$ cat src/rtl/robot_step_scheduler.sv
// Move sequencer around the wall-following robot FSM: settle/latch sensors, take the
// robot's front/rotate decision, hand it to the motor over valid/ready, step the robot once per move.
module robot_step_scheduler #(
  parameter int MOVE_W    = 8,
  parameter int MAX_MOVES = 200,
  parameter int TRAP_ROT  = 4,
  parameter int SETTLE    = 2
) (
  input  logic              clk,
  input  logic              rst,
  input  logic              start,
  input  logic              head_in,
  input  logic              left_in,
  input  logic              front,
  input  logic              rotate,
  output logic              robot_head,
  output logic              robot_left,
  output logic              robot_step,
  output logic              mv_valid,
  output logic [1:0]        mv_cmd,
  input  logic              mv_ready,
  output logic [MOVE_W-1:0] move_count,
  output logic              busy,
  output logic              done,
  output logic              trapped,
  output logic              fault
);

  localparam int SW = $clog2(SETTLE + 1);
  localparam int RW = $clog2(TRAP_ROT + 1);
  localparam logic [SW-1:0]     SETTLE_INIT = SW'(SETTLE);
  localparam logic [RW-1:0]     ROT_LAST    = RW'(TRAP_ROT - 1);
  localparam logic [MOVE_W-1:0] MOVE_LAST   = MOVE_W'(MAX_MOVES - 1);

  typedef enum logic [2:0] {
    S_IDLE, S_SENSE, S_DECIDE, S_CMD, S_DONE, S_TRAP, S_FAULT
  } state_t;

  state_t        state, state_n;
  logic [SW-1:0] settle;
  logic [RW-1:0] rot_run;

  logic accept, is_rot, rot_hit, budget_hit, settle_last, dec_ok;

  assign accept      = (state == S_CMD) && mv_ready;
  assign is_rot      = (mv_cmd == 2'b10);
  assign rot_hit     = is_rot && (rot_run == ROT_LAST);
  assign budget_hit  = (move_count == MOVE_LAST);
  assign settle_last = (settle == SW'(1));
  assign dec_ok      = front ^ rotate;

  always_ff @(posedge clk) begin
    if (rst) state <= S_IDLE;
    else     state <= state_n;
  end

  always_comb begin
    state_n = state;
    case (state)
      S_IDLE, S_DONE, S_TRAP, S_FAULT: if (start) state_n = S_SENSE;
      S_SENSE:  if (settle_last) state_n = S_DECIDE;
      S_DECIDE: state_n = dec_ok ? S_CMD : S_FAULT;
      S_CMD: begin
        // trap outranks budget when both land on the same move
        if (mv_ready) begin
          if (rot_hit)         state_n = S_TRAP;
          else if (budget_hit) state_n = S_DONE;
          else                 state_n = S_SENSE;
        end
      end
      default: state_n = S_IDLE;
    endcase
  end

  always_comb begin
    mv_valid   = (state == S_CMD);
    robot_step = accept && !rst;
    busy       = (state == S_SENSE) || (state == S_DECIDE) || (state == S_CMD);
    done       = (state == S_DONE);
    trapped    = (state == S_TRAP);
    fault      = (state == S_FAULT);
  end

  always_ff @(posedge clk) begin
    if (rst) begin
      settle     <= '0;
      rot_run    <= '0;
      move_count <= '0;
      robot_head <= 1'b0;
      robot_left <= 1'b0;
      mv_cmd     <= 2'b00;
    end else begin
      case (state)
        S_IDLE, S_DONE, S_TRAP, S_FAULT: begin
          if (start) begin
            move_count <= '0;
            rot_run    <= '0;
            settle     <= SETTLE_INIT;
          end
        end
        S_SENSE: begin
          settle <= settle - 1'b1;
          if (settle_last) begin
            robot_head <= head_in;
            robot_left <= left_in;
          end
        end
        S_DECIDE: begin
          if (front && !rotate)      mv_cmd <= 2'b01;
          else if (rotate && !front) mv_cmd <= 2'b10;
        end
        S_CMD: begin
          if (mv_ready) begin
            move_count <= move_count + 1'b1;
            rot_run    <= is_rot ? rot_run + 1'b1 : '0;
            settle     <= SETTLE_INIT;
          end
        end
        default: ;
      endcase
    end
  end

endmodule
$ cat config.mk
export PLATFORM = asap7
export DESIGN_NAME = robot_step_scheduler
export DESIGN_NICKNAME = d
export VERILOG_FILES = /design/src/rtl/robot_step_scheduler.sv
export SDC_FILE = /design/constraint.sdc
export NUM_CORES = 1
export LEC_CHECK = 0
export BUFFER_PORTS_ARGS = -buffer_cell BUFx4_ASAP7_75t_R
export CELL_PAD_IN_SITES_DETAIL_PLACEMENT = 1
export CELL_PAD_IN_SITES_GLOBAL_PLACEMENT = 2
export CORE_ASPECT_RATIO = 1.75
export CORE_MARGIN = 1.2
export CORE_UTILIZATION = 37
export CORNER = TC
export DETAILED_ROUTE_END_ITERATION = 16
export HOLD_SLACK_MARGIN = 5.0
export PLACE_DENSITY_LB_ADDON = 0.1
export SLEW_MARGIN = 20
export SYNTH_ARGS = -nofsm -noshare
export SYNTH_HDL_FRONTEND = slang
export SYNTH_SLANG_ARGS = --single-unit
$ cat constraint.sdc
# times in ps, capacitances in fF
create_clock -name clk -period 495 [get_ports clk]
set_input_delay 99 -clock clk [delete_from_list [all_inputs] [get_ports clk]]
set_output_delay 99 -clock clk [all_outputs]
set_load 0.5 [all_outputs]
## After elaboration in Yosys (flattened, before gate mapping)

Cells that the tools add are included.

- Register bits after elaboration: 20
- Input bits: 8
- Output and inout bits: 18
- Word-level logic and storage cells: 63

- Add/subtract/negate cells: 3
- Eq/ne operators: 13
- Mux-type cells: 19
- Bitwise operators: 1
- Reduce and logical (&&, ||, !) cells: 20

Operators by type and width:

| cell | count |
|---|---|
| 3-bit two-way mux | 9 |
| 8-bit two-way mux | 2 |
| 8-bit one-hot mux with 2 select lines | 1 |
| 3-bit one-hot mux with 4 select lines | 1 |
| 3-bit by 2-bit == test with 1-bit output, second input constant | 3 |
| 3-bit == test, second input constant | 3 |
| 3-bit AND reduction | 3 |
| 8-bit by 1-bit adder with 8-bit output, second input constant | 1 |
| 8-bit == test, second input constant | 1 |
| 2-bit two-way mux | 4 |
| 2-bit one-hot mux with 3 select lines | 1 |
| 3-bit one-hot mux with 2 select lines | 1 |
| 1-bit logical AND | 5 |
| 2-bit != test, second input constant | 2 |
| 2-bit AND reduction | 2 |
| 2-bit nonzero test | 2 |
| 4-bit OR reduction | 1 |
| 3-bit by 1-bit adder with 3-bit output, second input constant | 1 |
| 3-bit by 1-bit == test with 1-bit output, second input constant | 1 |
| 1-bit logical NOT | 3 |
| 3-bit logical NOT | 1 |
| 3-bit nonzero test | 1 |
| 2-bit by 1-bit == test with 1-bit output, second input constant | 1 |
| 2-bit == test, second input constant | 1 |
| 4 further kinds | 5 |

## Longest topological paths before layout

Gate-level depths: netlist (run 1).

- Depth in word-level cells: 5
- Depth in mapped cells: 7
- Mapped depth without buffers: 6

## Least setup slack after synthesis (run 1)

OpenSTA, ideal clock, no wires.

- Kind: input -> output
- Start point: in rst
- End point: out robot_step
- Arrival: 166.2 ps
- Data required time: 396.0 ps
- Slack: 229.8 ps
- Stages: 3
- Path buffers: 1
- Cell sequence: BUFx2 INVx1 AND2x2

- Cells in the longest elaborated chain, start to end: 2

RTL lines:

| element | RTL line | source |
|---|---|---|
| from (decl) | 10 | `input logic rst,` |
| 1-bit logical NOT | 77 | `robot_step = accept && !rst;` |
| 1-bit logical AND | 77 |  |
| to (decl) | 18 | `output logic robot_step,` |

No other way between the ends.

## Final worst setup path (run 1)

- Start point: reg state[0]
- End point: out robot_step

- Cells in the longest elaborated chain, start to end: 3

RTL lines:

| element | RTL line | source |
|---|---|---|
| from (decl) | 39 | `state_t state, state_n;` |
| from (signal assigned) | 54 | `else state <= state_n;` |
| 3-bit by 2-bit == test with 1-bit output | 45 | `assign accept = (state == S_CMD) && mv_ready;` |
| 1-bit logical AND | 45 |  |
| 1-bit logical AND | 77 |  |

No other way between the ends.

==> flow_summary_export.csv, run 1 <==
group,metric,value,unit
worst_hold_path,holdCritPathClass,"in -> reg",
drt,drt-m2-wl,129,microns
clock_tree,clkTransAtPathRegs,35,ps
finish,diodes,0,
logic_synthesis,ys_ff_latch,20,
worst_setup_path,critical_path.top_delay_family,"flip-flops",
logic_synthesis,yosys.area.top_type,"DFFHQNx1",
finish,drive_gt1_frac,0.3550,
grt,grt_overflow,0,
drt,vias,1349,
logic_synthesis,synth_fp_nets,155,
worst_setup_path,cp.arrival,292,ps
finish,num-fill-cells,327,
logic_synthesis,ys_types,30,
placement,place.gp.congestion,0.5023,
worst_setup_path,endpoint_kind,"output pin",
grt,grt_pass1_vias,1381,
grt,grt_max_degree,16,
floorplan,num_rows,33,
timing,clock_skew,3.602,ps
drt,drt-initial-drc-count,26,
run,cap_violations,0,
logic_synthesis,synth_cells,147,
power_and_ir_drop,leakage,20.62,nW
power_and_ir_drop,finalPower,0.1895,mW
placement,port-buffer-count,25,
finish,layout_common_cells,"25 x BUFx4, 22 x INVx1, 20 x DFFHQNx1, 13 x AO21x1, 11 x OAI21x1",
floorplan,fp.dieW,7.628,microns
finish,final_common_cell,"BUFx4",
placement,dp_hpwl,329.5,microns
logic_synthesis,synth_comb_area_leader,"compound AO/OA/AOI/OAI gates",
timing,final-hold-violation-count,0,
logic_synthesis,avgSynthCellArea,0.1204,sq um
worst_setup_path,worst-path-buf-inv,2,
drt,via_per_inst,5.740,
finish,final_area,21.74,sq um
floorplan,io-pin-count,26,
clock_tree,root_buffer,"BUFx2",
timing,clock.fmax,2560,MHz
timing,setup_violations,0,
drt,m4_length,24,microns
power_and_ir_drop,ir_drop,2454,uV
timing,final_max_slew_viol_count,0,
clock_tree,ctsHoldBuffers,0,
drt,antenna_left,0,
clock_tree,cts_tree,"built",
worst_setup_path,required,396,ps
finish,syn2layout_area_growth,22.82,%
worst_setup_path,worst-setup-path-type,"reg -> out",
drt,firstDrtPassIters,2,
placement,placed_cell_area,21.52,sq um
power_and_ir_drop,power_density,8719,nW/um^2
clock_tree,cts_setup_buffers,0,
logic_synthesis,synth_xor_area_frac,0.009061,
worst_setup_path,cp_max_fo,14,
logic_synthesis,synthTopCellsByArea,"DFFHQNx1 33%, OAI21x1 7.2%, AO21x1 6.4%",
floorplan,start_util,0.3832,
grt,grt_pass1_wl,658,microns
timing,worstMarginPinSlew,125.4,ps
floorplan,dieArea,88.10,sq um
timing,slew_headroom,0.6082,
logic_synthesis,yosysTopAreaCellShare,0.3295,
timing,fin_crit,390.6,ps
worst_setup_path,max_stage_delay,103,ps
logic_synthesis,yosysSeqAreaShare,0.3295,
worst_setup_path,crit_chain,"INVx2 > AND4x2 > AND2x2 > BUFx4",
timing,fin_tns_setup,0,ps
timing,worst_hold_slack,68.99,ps
worst_setup_path,crit_path_top_delay_cell,"DFFHQNx1",
drt,drt_wl_total,395,microns
clock_tree,clock_latency,47,ps
drt,dr_wl_m3,228,microns
logic_synthesis,synth-compound-area-share,0.2932,
worst_setup_path,worst_setup_path_start_kind,"flip-flop",
floorplan,dieHeight,11.55,microns
timing,post-route-period-util,0.7891,
logic_synthesis,synth_simple_gate_area_frac,0.2578,
logic_synthesis,syn_area,17.70,sq um
grt,grtUsageTotal,0.05739,
outcome,status,"finished, final reports clean",
clock_tree,cts.sink_count,20,
logic_synthesis,synthAdderAreaFrac,0,
timing,rsz0062_at_grt,"no",
finish,fin_nets,179,
clock_tree,clockBufferDepth,2,
floorplan,core-area,46.19,sq um
clock_tree,htreeDepth,1,
clock_tree,cts_buffers,3,
logic_synthesis,yosysWarnings,1,
drt,drc,0,
drt,wire_per_inst,1.681,microns
clock_tree,cts-resized-gates,0,
-- cell type report --
type,count,area (sq um),area share
Clock buffer,3,0.2187,0.01006
Inverter,26,1.298,0.05969
Multi-Input combinational cell,95,9.914,0.4561
Sequential cell,20,5.832,0.2683
Tap cell,66,1.925,0.08853
Timing Repair Buffer,25,2.552,0.1174
-- logic make-up after synthesis --
family / count (synthesis)
simple gates: 48
compound gates: 46
buf+inv: 32
flops: 20
xor+xnor: 1
-- worst register-to-register path, stage delays in order (launching register included) --
cell and delay [ps]:
DFFHQNx1 108, INVx2 34, AND4x2 36, AOI21x1 64, AO21x1 37, AND3x1 26
-- final timing paths --
check | cells past startpoint | endpoint | start | slack, ps
hold reg to reg | 2 | rot_run[1] | rot_run[1] | 69
setup reg to reg | 5 | rot_run[1] | state[0] | 178
setup / recovery | 4 | robot_step | state[0] | 104
hold / removal | 2 | settle[0] | rst | 69
-- synth_stat cells, drive strengths merged --
| master | count |
|---|---|
| AND4 | 4 |
| OR5 | 2 |
| OA211 | 8 |
| OA21 | 4 |
| AO21 | 13 |
| NOR2 | 2 |
| INV | 26 |
| OR4 | 5 |
| AND5 | 1 |
| DFFHQN | 20 |
| XOR2 | 1 |
| NAND2 | 6 |
| AOI22 | 1 |
| OAI21 | 11 |
| AND3 | 9 |
| OR3 | 9 |
| AO32 | 1 |
| AO211 | 1 |
| AND2 | 7 |
| AOI211 | 2 |
| OR2 | 3 |
| BUF | 6 |
| AOI21 | 5 |
-- layer usage --
layer | up-vias | GRT usage | part of all wire
M7 | - | 0 | 0
M6 | 0 | 0 | 0
M5 | 0 | 0.01972 | 0.033
M4 | 18 | 0.01869 | 0.061
M3 | 60 | 0.1376 | 0.58
M2 | 713 | 0.09819 | 0.33
M1 | 558 | - | -
-- metrics by stage --
step | std cells | setup slack, ps | utilization
floorplan | 147 | 229.8 | -
CTS | 235 | 103.8 | 0.4706
global route | 235 | 93.09 | 0.4706
detailed placement | 232 | 163.8 | 0.4659
global placement | 232 | 167.3 | 0.4659
finish | 235 | 104.4 | 0.4706
-- state kept, by name, summed over array words and instances, names as in the netlist --
name / count
rot_run: 3
state: 3
mv_cmd: 2
settle: 2
robot_left: 1
robot_head: 1
move_count: 8
-- power by group --
group          switching (mW)  internal, mW
registers              0.0176        0.0606
clock network          0.0147       0.00636
logic                  0.0470        0.0432
(Power assumes the default switching activity.)
==> run 2: changes to the inputs <==
--- a/config.mk
+++ b/config.mk
@@ -10,7 +10,7 @@
 export CELL_PAD_IN_SITES_GLOBAL_PLACEMENT = 2
 export CORE_ASPECT_RATIO = 1.75
 export CORE_MARGIN = 1.2
-export CORE_UTILIZATION = 37
+export CORE_UTILIZATION = 31
 export CORNER = TC
 export DETAILED_ROUTE_END_ITERATION = 16
 export HOLD_SLACK_MARGIN = 5.0
==> constraint.sdc (replaced) <==
# times in ps, capacitances in fF
create_clock -name clk -period 349 [get_ports clk]
set_input_delay 69.8 -clock clk [delete_from_list [all_inputs] [get_ports clk]]
set_output_delay 69.8 -clock clk [all_outputs]
set_load 0.5 [all_outputs]
==> run 2 against run 1 <==
  * First-iteration DRC count down 58%
  * Critical endpoint unchanged
  * Die area is 14% higher
  * Final cell count grew 4.3%
  * Via count is 2.0% higher
  * Sequential power increased by 37%
  * Clock skew is 1.7 ps higher
  * Core utilization fell by 6.6 points
==> flow_summary_export.csv, run 2 (synthesis gave the netlist of run 1 again) <==
group,metric,value,unit
outcome,status,"finished, final reports clean",
drt,wire_per_inst,1.661,microns
drt,firstDrtPassIters,2,
worst_setup_path,cp_max_fo,8,
grt,grt_overflow,0,
timing,post-route-period-util,0.9748,
floorplan,io-pin-count,26,
drt,m4_length,21,microns
drt,drt-m2-wl,145,microns
finish,largest_reg_flops,8,
worst_setup_path,worst-setup-path-type,"reg -> out",
drt,dr_wl_m3,224,microns
timing,clock.fmax,2939,MHz
clock_tree,clockBufferDepth,2,
timing,clock_skew,5.340,ps
clock_tree,cts.sink_count,20,
floorplan,dieArea,100.6,sq um
worst_setup_path,r2r_end,"move_count[2]",
power_and_ir_drop,combPwrFrac,0.494,
grt,grt_max_degree,16,
power_and_ir_drop,p_sw,0.1161,mW
placement,port-buffer-count,25,
placement,place.gp.congestion,0.4949,
timing,fin_crit,340.2,ps
timing,final_max_slew_viol_count,0,
clock_tree,clkTransAtPathRegs,40,ps
timing,slew_headroom,0.6105,
power_and_ir_drop,leakage,21.21,nW
floorplan,core-area,55.11,sq um
clock_tree,cts_buffers,3,
worst_setup_path,r2r_start,"state[1]",
grt,grtUsageTotal,0.05109,
power_and_ir_drop,ir_drop,3914,uV
power_and_ir_drop,power_frac_clock,0.121,
worst_setup_path,cp.arrival,270,ps
grt,grt_pass1_vias,1417,
finish,num-fill-cells,370,
power_and_ir_drop,seqPwrFrac,0.386,
worst_setup_path,endpoint_kind,"output pin",
worst_setup_path,setup.worst_path.start,"state[1]",
floorplan,dieHeight,12.40,microns
timing,final-hold-violation-count,0,
clock_tree,cts_tree,"built",
drt,drt_wl_total,407,microns
finish,final_common_cell,"BUFx4",
finish,reg_top3,"move_count (8), rot_run (3), state (3)",
clock_tree,clock_latency,49,ps
finish,final_area,22.28,sq um
drt,drt-initial-drc-count,11,
floorplan,fp.dieW,8.112,microns
drt,antenna_left,0,
placement,dp_hpwl,334.5,microns
worst_setup_path,r2r_slack,63,ps
clock_tree,cts_setup_buffers,0,
finish,fin_nets,182,
finish,regMostFlops,"move_count",
finish,diodes,0,
finish,drive_gt1_frac,0.3815,
floorplan,start_util,0.3212,
floorplan,num_rows,36,
worst_setup_path,worst_setup_path_start_kind,"flip-flop",
worst_setup_path,required,279,ps
drt,drc,0,
finish,layout_common_cells,"25 x BUFx4, 22 x INVx1, 18 x DFFHQNx1, 13 x AO21x1, 11 x OAI21x1",
power_and_ir_drop,swShare,0.4185,
clock_tree,htreeDepth,1,
placement,placed_cell_area,21.96,sq um
timing,setup_violations,0,
worst_setup_path,reg2reg_depth,5,
power_and_ir_drop,power_density,12460,nW/um^2
timing,rsz0062_at_grt,"no",
timing,worstMarginPinSlew,124.6,ps
power_and_ir_drop,p_int,0.1613,mW
drt,via_per_inst,5.616,
drt,vias,1376,
clock_tree,root_buffer,"BUFx2",
worst_hold_path,holdCritPathClass,"in -> reg",
timing,fin_tns_setup,0,ps
worst_setup_path,crit_end,"robot_step",
finish,syn2layout_area_growth,25.87,%
grt,grt_pass1_wl,660,microns
run,cap_violations,0,
## run 2: area by class of cell
type | count | area, sq um | area share
inverters | 26 | 1.298 | 0.05825
clock buffers | 3 | 0.2187 | 0.009817
well taps | 72 | 2.100 | 0.09424
multi-input cells | 95 | 9.914 | 0.4450
clock inverters | 1 | 0.07290 | 0.003272
flip-flops and latches | 20 | 5.861 | 0.2631
repair buffers | 28 | 2.814 | 0.1263
## run 2: repair_timing
item | 4_1_cts | 5_1_grt
hold buffers | 0 | 0
setup endpoints to repair | 0 | 1
hold endpoints to repair | 0 | 0
gates resized for setup | 0 | 2
## run 2: worst min-delay path by stage
stage | slack [ps] | endpoint | depth (start not counted) | start
floorplan | 67 | rot_run[1] | 2 | rot_run[1]
global placement | 69 | rot_run[1] | 2 | rot_run[1]
global route | 38 | move_count[6] | 2 | rst
CTS | 38 | move_count[6] | 2 | rst
finish | 38 | move_count[6] | 2 | rst
detailed placement | 71 | rot_run[1] | 2 | rot_run[1]
## run 2: routing by layer
layer | part of all wire | GRT usage
M4 | 0.052 | 0.01568
M2 | 0.36 | 0.08903
M7 | 0 | 0
M5 | 0.037 | 0.01933
M6 | 0 | 0
M3 | 0.55 | 0.1213
## run 2: power groups by stage
stage / Clock [mW] / Combinational (mW) / Sequential [mW]
after global routing: 0.0359 / 0.144 / 0.108
after floorplan: 0 / 0.125 / 0.0995
final: 0.0335 / 0.137 / 0.107
after detailed placement: 0 / 0.137 / 0.110
after global placement: 0 / 0.136 / 0.109
after CTS: 0.0337 / 0.138 / 0.106
## run 2: through the flow
stage | std cells | hold slack, ps | util | total power, mW | setup slack (ps)
finish | 245 | 38.35 | 0.4042 | 0.2775 | 8.805
global route | 245 | 37.99 | 0.4042 | 0.2885 | 0.9435
CTS | 245 | 38.09 | 0.4037 | 0.2779 | 0.8541
detailed placement | 241 | 70.55 | 0.3984 | 0.2469 | 54.40
global placement | 241 | 69.02 | 0.3984 | 0.2455 | 62.86
floorplan | 147 | 66.68 | - | 0.2243 | 99.72
## run 2: critical path, cell delays in order, from the launching register on
cell      delay (ps)
DFFHQNx2          90
INVx2             28
AND4x2            50
AND2x2            28
BUFx4             23
==> run 3: changes to the inputs <==
--- a/config.mk
+++ b/config.mk
@@ -13,6 +13,7 @@
 export CORE_UTILIZATION = 31
 export CORNER = TC
 export DETAILED_ROUTE_END_ITERATION = 16
+export GPL_TIMING_DRIVEN = 0
 export HOLD_SLACK_MARGIN = 5.0
 export PLACE_DENSITY_LB_ADDON = 0.1
 export SLEW_MARGIN = 20
==> run 3 against run 2 <==
  * Non-clock buffer count grew 2
  * Final cell count rose by 0.82%
  * First-iteration DRC count up 82%
  * Sequential share of layout area shrank 0.49 points
  * Critical endpoint unchanged
  * Largest cell class unchanged
  * Highest routed layer unchanged
==> flow_summary_export.csv, run 3 (synthesis gave the netlist of run 1 again) <==
group,metric,value,unit
worst_setup_path,cp.arrival,263,ps
clock_tree,ctsHoldBuffers,0,
finish,regMostFlops,"move_count",
worst_setup_path,worst_setup_path_start_kind,"flip-flop",
finish,final_common_cell,"BUFx4",
drt,via_per_inst,5.567,
timing,final-hold-violation-count,0,
drt,drt_wl_total,412,microns
clock_tree,cts_setup_buffers,0,
finish,drive_gt1_frac,0.3771,
worst_hold_path,holdCritPathClass,"in -> reg",
worst_hold_path,holdPathStages,2,
placement,place_ws,74.01,ps
grt,grt_overflow,0,
clock_tree,clock_latency,48,ps
clock_tree,clockBufferDepth,2,
timing,worstMarginPinSlew,79.22,ps
worst_setup_path,r2r_end,"move_count[1]",
floorplan,num_rows,36,
floorplan,start_util,0.3212,
floorplan,io-pin-count,26,
finish,final_area,22.58,sq um
worst_setup_path,reg2reg_depth,6,
timing,clock_skew,4.823,ps
finish,fin_nets,184,
timing,fin_tns_setup,0,ps
worst_setup_path,worst-setup-path-type,"reg -> out",
worst_setup_path,r2r_start,"state[0]",
clock_tree,cts_tree,"built",
worst_hold_path,hold-path-endpoint,"settle[0]",
clock_tree,htreeDepth,1,
timing,final_max_slew_viol_count,0,
drt,wire_per_inst,1.668,microns
clock_tree,clkTransAtPathRegs,38,ps
floorplan,fp.dieW,8.112,microns
drt,drc,0,
placement,placed_cell_area,22.25,sq um
placement,port-buffer-count,24,
clock_tree,root_buffer,"BUFx2",
run,cap_violations,0,
power_and_ir_drop,ir_drop,4053,uV
worst_hold_path,hold_start,"rst",
floorplan,core-area,55.11,sq um
drt,antenna_left,0,
worst_setup_path,r2r_slack,70,ps
timing,clock.fmax,3009,MHz
timing,setup_slack,16.66,ps
drt,vias,1375,
worst_setup_path,required,279,ps
finish,syn2layout_area_growth,27.60,%
grt,grt_pass1_vias,1466,
timing,setup_violations,0,
grt,grtUsageTotal,0.05342,
clock_tree,cts_buffers,3,
finish,num-fill-cells,372,
timing,rsz0062_at_grt,"no",
timing,slew_headroom,0.7524,
finish,largest_reg_flops,8,
drt,drt-initial-drc-count,20,
finish,reg_top3,"move_count (8), rot_run (3), state (3)",
outcome,status,"finished, final reports clean",
finish,diodes,0,
placement,place.gp.congestion,0.4858,
finish,layout_common_cells,"24 x BUFx4, 22 x INVx1, 20 x DFFHQNx1, 13 x AO21x1, 11 x OAI21x1",
clock_tree,cts-resized-gates,0,
power_and_ir_drop,leakage,21.75,nW
timing,fin_crit,332.3,ps
worst_setup_path,endpoint_kind,"output pin",
floorplan,dieArea,100.6,sq um
grt,grt_pass1_wl,690,microns
placement,dp_hpwl,344.8,microns
clock_tree,cts.sink_count,20,
power_and_ir_drop,power_density,12750,nW/um^2
timing,post-route-period-util,0.9523,
grt,grt_max_degree,12,
drt,firstDrtPassIters,2,
floorplan,dieHeight,12.40,microns
worst_setup_path,cp_max_fo,6,
## run 3: worst max-delay path, stage by stage, from the launching register on
cell      delay (ps)
DFFHQNx1          82
INVx2             27
AND4x2            51
AND2x2            28
BUFx4             24
## run 3: worst max-delay path by stage
stage               slack [ps]       endpoint      from
floorplan                  100  move_count[1]  state[0]
global placement            74  move_count[1]  state[0]
detailed placement          74  move_count[1]  state[0]
CTS                         15     robot_step  state[0]
global route                 5     robot_step  state[0]
finish                      17     robot_step  state[0]
## run 3: area by class of cell
type	instances	area, sq um	area share
Tap cell	72	2.100	0.09296
Sequential cell	20	5.832	0.2582
Buffer	6	0.6561	0.02905
Clock buffer	4	0.3353	0.01485
Multi-Input combinational cell	95	9.914	0.4390
Timing Repair Buffer	24	2.449	0.1085
Inverter	26	1.298	0.05746
## run 3: per-layer routing
metal | vias up | track usage | wire (microns)
M4 | 15 | 0.01407 | 19
M5 | 0 | 0.01768 | 13
M7 | - | 0 | 0
M1 | 569 | - | -
M6 | 0 | 0 | 0
M3 | 46 | 0.1299 | 237
M2 | 745 | 0.09394 | 142
## run 3: power by group
group / total (mW) / switching (mW) / internal (mW)
logic: 0.154 / 0.0822 / 0.0714
registers: 0.0980 / 0.0122 / 0.0858
clock network: 0.0365 / 0.0223 / 0.0141
total: 0.288 / 0.117 / 0.171
## run 3: stage by stage
step / std cells / utilization / hold WS, ps / total power [mW]
floorplan: 147 / - / 66.68 / 0.2243
global placement: 243 / 0.4037 / 69.01 / 0.2545
CTS: 247 / 0.4098 / 41.09 / 0.2909
detailed placement: 243 / 0.4037 / 70.99 / 0.2564
finish: 247 / 0.4098 / 41.78 / 0.2881
global route: 247 / 0.4098 / 39.49 / 0.3011
